==> src/rtl/reg_bank_latched.sv <==
// reg_bank_latched: 32 x DATA_W MIPS register bank with registered A/B operands
// and write-first bypass from the write port into the operand latches.
module reg_bank_latched #(
    parameter int DATA_W = 32,
    parameter logic [DATA_W-1:0] SP_INIT = 227,
    parameter logic [DATA_W-1:0] RA_INIT = 0
) (
    input  logic              clk,
    input  logic              reset,
    input  logic              reg_write,
    input  logic [4:0]        write_addr,
    input  logic [DATA_W-1:0] write_data,
    input  logic [4:0]        read_addr_a,
    input  logic [4:0]        read_addr_b,
    input  logic              load_ab,
    output logic [DATA_W-1:0] out_a,
    output logic [DATA_W-1:0] out_b,
    output logic [DATA_W-1:0] raw_a,
    output logic [DATA_W-1:0] raw_b
);
    logic [DATA_W-1:0] regs [32];
    logic              wr;
    logic [DATA_W-1:0] next_a, next_b;

    assign wr = reg_write && write_addr != 5'd0;
    // regs[0] is cleared on reset and never written, so it always reads zero
    assign raw_a = regs[read_addr_a];
    assign raw_b = regs[read_addr_b];

    always_comb begin
        next_a = (wr && write_addr == read_addr_a) ? write_data : raw_a;
        next_b = (wr && write_addr == read_addr_b) ? write_data : raw_b;
    end

    always_ff @(posedge clk or posedge reset) begin
        if (reset) begin
            for (int i = 0; i < 32; i++)
                regs[i] <= (i == 29) ? SP_INIT : (i == 31) ? RA_INIT : '0;
        end else if (wr) begin
            regs[write_addr] <= write_data;
        end
    end

    always_ff @(posedge clk or posedge reset) begin
        if (reset) begin
            out_a <= '0;
            out_b <= '0;
        end else if (load_ab) begin
            out_a <= next_a;
            out_b <= next_b;
        end
    end
endmodule

==> config.mk <==
export PLATFORM = asap7
export DESIGN_NAME = reg_bank_latched
export DESIGN_NICKNAME = d
export VERILOG_FILES = /design/src/rtl/reg_bank_latched.sv
export SDC_FILE = /design/constraint.sdc
export NUM_CORES = 2
export LEC_CHECK = 0
export BUFFER_PORTS_ARGS = -buffer_cell BUFx2_ASAP7_75t_R
export CAP_MARGIN = 20
export CORE_ASPECT_RATIO = 1.75
export CORE_MARGIN = 0.5
export CORE_UTILIZATION = 54
export CORNER = BC
export CTS_CLUSTER_SIZE = 30
export DETAILED_ROUTE_END_ITERATION = 8
export GPL_TIMING_DRIVEN = 0
export PLACE_DENSITY = 0.7
export SETUP_SLACK_MARGIN = 40.0
export SLEW_MARGIN = 20
export SYNTH_ARGS = -nofsm -noshare
export SYNTH_HDL_FRONTEND = slang
export SYNTH_SLANG_ARGS = --single-unit
==> constraint.sdc <==
# times in ps, capacitances in fF
create_clock -name clk -period 5960 [get_ports clk]
set_input_delay 0 -clock clk [delete_from_list [all_inputs] [get_ports clk]]
set_output_delay 0 -clock clk [all_outputs]
set_load 2 [all_outputs]
==> run summary <==
Filler Cell Count -> 10.1k
Post_cts resized -> 0
Final Hold Fails -> 0
Final min period -> 295 ps
Non-filler cells, final -> 9319
GRT Resource Usage Total -> 0.232
RSZ-0062 raised after global routing -> false
I/O pin count -> 179
CTS tree -> built
Die Wd -> 33.4 um
Startpoint of the worst hold path -> load_ab
Routability cong. -> 0.738
WL/cell -> 4.13 um
Largest net degree at the start of global routing -> 51
Reg power frac -> 0.410
Final setup violation count -> 0
Drt via density -> 8.87
Share of cells above drive strength 1 -> 0.410
Core Util, Final -> 0.613
Flop and latch count out of synthesis -> 1056
GRT busiest layer -> M3
Clock skew -> 9.89 ps
Net Sw Frac -> 0.319
Buf+Inv Stages, Crit Path -> 14
Ys flop type -> DFFASRHQNx1
Crit path kind -> input port to asynchronous set/reset pin
Static Leakage -> 596 nW
Hold Path End -> out_b[29]
Design area -> 1120 um2
Post-synth ARST share -> 1.00
Comb pwr share -> 0.330
Synth area leaders -> DFFASRHQNx1, OA21x2, NAND2x1, OA211x2, AO21x1
Row count -> 209
Global route overflow -> 0
Most frequent CP cell -> BUFx2
M3 usage -> 0.530
Via Count -> 82.7k
Internal power -> 0.610 mW
Clock Latency Late Sink -> 85 ps
Root buf cell -> BUFx16f
DRC errors left -> 0
CTS buffer count -> 51
Worst min-delay path class -> input port to register
NumNets Final -> 8810
Most frequent cell after synthesis -> NAND2x1
CP Capture Type -> asynchronous set/reset pin
Levels on crit path -> 14
PortBufs -> 170
Switching Power -> 0.287 mW
TNS Setup -> 0 ps
Die H -> 57.6 um
R2r setup slk -> 5744 ps
# Max-Cap Violations -> 0
FF-to-FF path depth -> 7
Reg2reg start -> regs[709]
H-tree depth -> 2
Largest delay share family, worst path -> buffers and inverters
Proportion of netlist area held by the largest area contributor -> 0.404
Synth cell types -> 34
Slowest CP cell -> BUFx2
CTS sink cnt -> 1056
Final period utilization -> 0.0495
Post-synthesis sequential area ratio -> 0.404
Commonest cells in the netlist -> NAND2x1, OA21x2, DFFASRHQNx1
CP max FO -> 46
Drt first pass iters -> 6
First-pass GRT wire length -> 51000 um
YS warnings -> 1
GRT M2 Usage -> 0.400
Outcome -> complete, no violations
Core box area -> 1820 um2
Vias in the first global route -> 71.1k
HPWL reported at the end of detailed placement -> 31000 um
CP Cell Sequence -> BUFx2 > BUFx2 > BUFx2 > BUFx2 > BUFx2 > BUFx2 > BUFx2 > INVx3 > BUFx2 > BUFx16f > BUFx16f > BUFx16f > BUFx16f > BUFx16f
Synthesized area -> 990 um2
Avg Cell Area, Syn -> 0.137 um2
Die area -> 1920 um2
Max-Slew Margin vs Limit -> 0.606
DRT iter0 DRCs -> 2172
Initial core utilization -> 0.543
VDD IR max -> 0.000664 V
Pwr/cell area -> 803 nW/um2
Reg clk slew, reported paths -> 17 ps
WHS Path Cells -> 8
CTS Buffer Depth -> 3
CP Data Required Time -> 6027 ps
Area delta synth->final -> 12.9%
Placed Instance Area -> 1070 um2
Clock share of power -> 0.260
ANT nets after route -> 0
N_diodes -> 0
Count of final max-slew check failures -> 0
Critical path arrival -> 362 ps
CP startpoint kind -> input port
F_max -> 3390 MHz
Worst r2r dst -> out_b[5]
Worst-Margin Slew -> 126 ps
Cells after Synth -> 7215
M4 Use GR -> 0.0614
Post-Place Cells -> 8988
Max stage delay on crit path -> 50 ps
Cell taking the most area after synthesis -> DFFASRHQNx1
Total Routed Length -> 38500 um
-- timing repair --
action / 4_1_cts / 5_1_grt
hold buffers: 241 / 0
hold endpoints to repair: 1434 / 0
setup buffers: 0 / 0
-- power groups by stage --
stage	Combinational (mW)	Clock [mW]	Sequential, mW
after floorplan	0.242	0	0.398
after global placement	0.279	0	0.416
after detailed placement	0.284	0	0.372
after CTS	0.290	0.232	0.367
after global routing	0.303	0.239	0.370
final	0.296	0.233	0.368
-- stage by stage --
stage,total power [mW],worst slack [ps],hold slack [ps]
2_1_floorplan,0.640,3243,4.88
3_3_place_gp,0.694,2480,25.4
3_5_place_dp,0.657,5698,15.4
4_1_cts,0.889,5672,0.518
5_1_grt,0.911,5667,7.98
6_report,0.897,5665,10.5
-- cell type report --
type / count / area (um2) / share of cell area
repair buffers: 436 / 38.0 / 0.0340
multi-input cells: 4928 / 509 / 0.456
clock buffers: 78 / 26.7 / 0.0239
plain buffers: 743 / 58.6 / 0.0525
clock inverters: 12 / 1.24 / 0.00111
well taps: 523 / 15.3 / 0.0137
tie cells: 1056 / 46.2 / 0.0413
flip-flops and latches: 1056 / 400 / 0.358
inverters: 487 / 21.4 / 0.0192
-- tightest hold or removal path, cell delays in order --
cell      delay (ps)
BUFx2             10
BUFx2             11
BUFx2             11
BUFx2             11
BUFx2             12
INVx1              9
NOR2x1            23
AOI221x1          17
-- cells by family after synthesis --
logic type             after synthesis  synth area share
XOR/XNOR                            10           0.00165
buffers and inverters             1230            0.0808
AO/OA/AOI/OAI                     2789             0.324
AND/OR/NAND/NOR                   2129             0.189
flip-flops                        1056             0.404
other                                1         0.0000442
-- how the worst max path moves through the flow --
stage,from,endpoint,slack (ps)
3_3_place_gp,reset,regs[69],2480
4_1_cts,regs[705],raw_a[1],5672
6_report,reset,regs[71],5665
3_5_place_dp,read_addr_a[2],out_a[15],5698
2_1_floorplan,reset,regs[64],3243
5_1_grt,reset,regs[71],5667
-- sequential cells by signal, summed over array words and instances (netlist names) --
signal and cells:
out_a 32, out_b 32, regs 992
-- cell usage in the layout, fill, tap and decap left out, types with 3 or more instances in the layout --
cell	Yosys	routed
AND2x2	391	391
OAI21x1	202	202
DFFASRHQNx1	1056	1056
AOI221x1	64	64
INVx5	0	3
BUFx8	0	10
NOR2x1	133	133
AND4x1	6	6
TIEHIx1	1	1056
OR2x2	101	101
BUFx2	632	1050
BUFx4f	12	12
BUFx12f	11	11
OA21x2	1098	1098
OA33x2	38	38
AOI211x1	64	64
INVx2	3	3
AND3x1	168	168
BUFx16f	0	30
BUFx24	0	48
OAI22x1	13	13
AO221x1	103	103
NAND2x2	14	14
BUFx12	0	8
INVx3	1	8
BUFx3	78	78
XNOR2x2	8	8
OR4x1	7	7
INVx1	483	482
OA221x2	64	64
NAND2x1	1268	1268
OA31x2	51	51
OA211x2	563	563
BUFx6f	10	10
OR3x1	38	38
AO21x1	529	529
-- per-layer routing --
| layer | up-vias | wire, um |
|---|---|---|
| M2 | 46300 | 9000 |
| M6 | 24 | 34 |
| M1 | 26800 | - |
| M7 | - | 84 |
| M5 | 41 | 3670 |
| M4 | 1638 | 5080 |
| M3 | 7878 | 20600 |
Note: power is estimated with default switching activity, not from simulation.
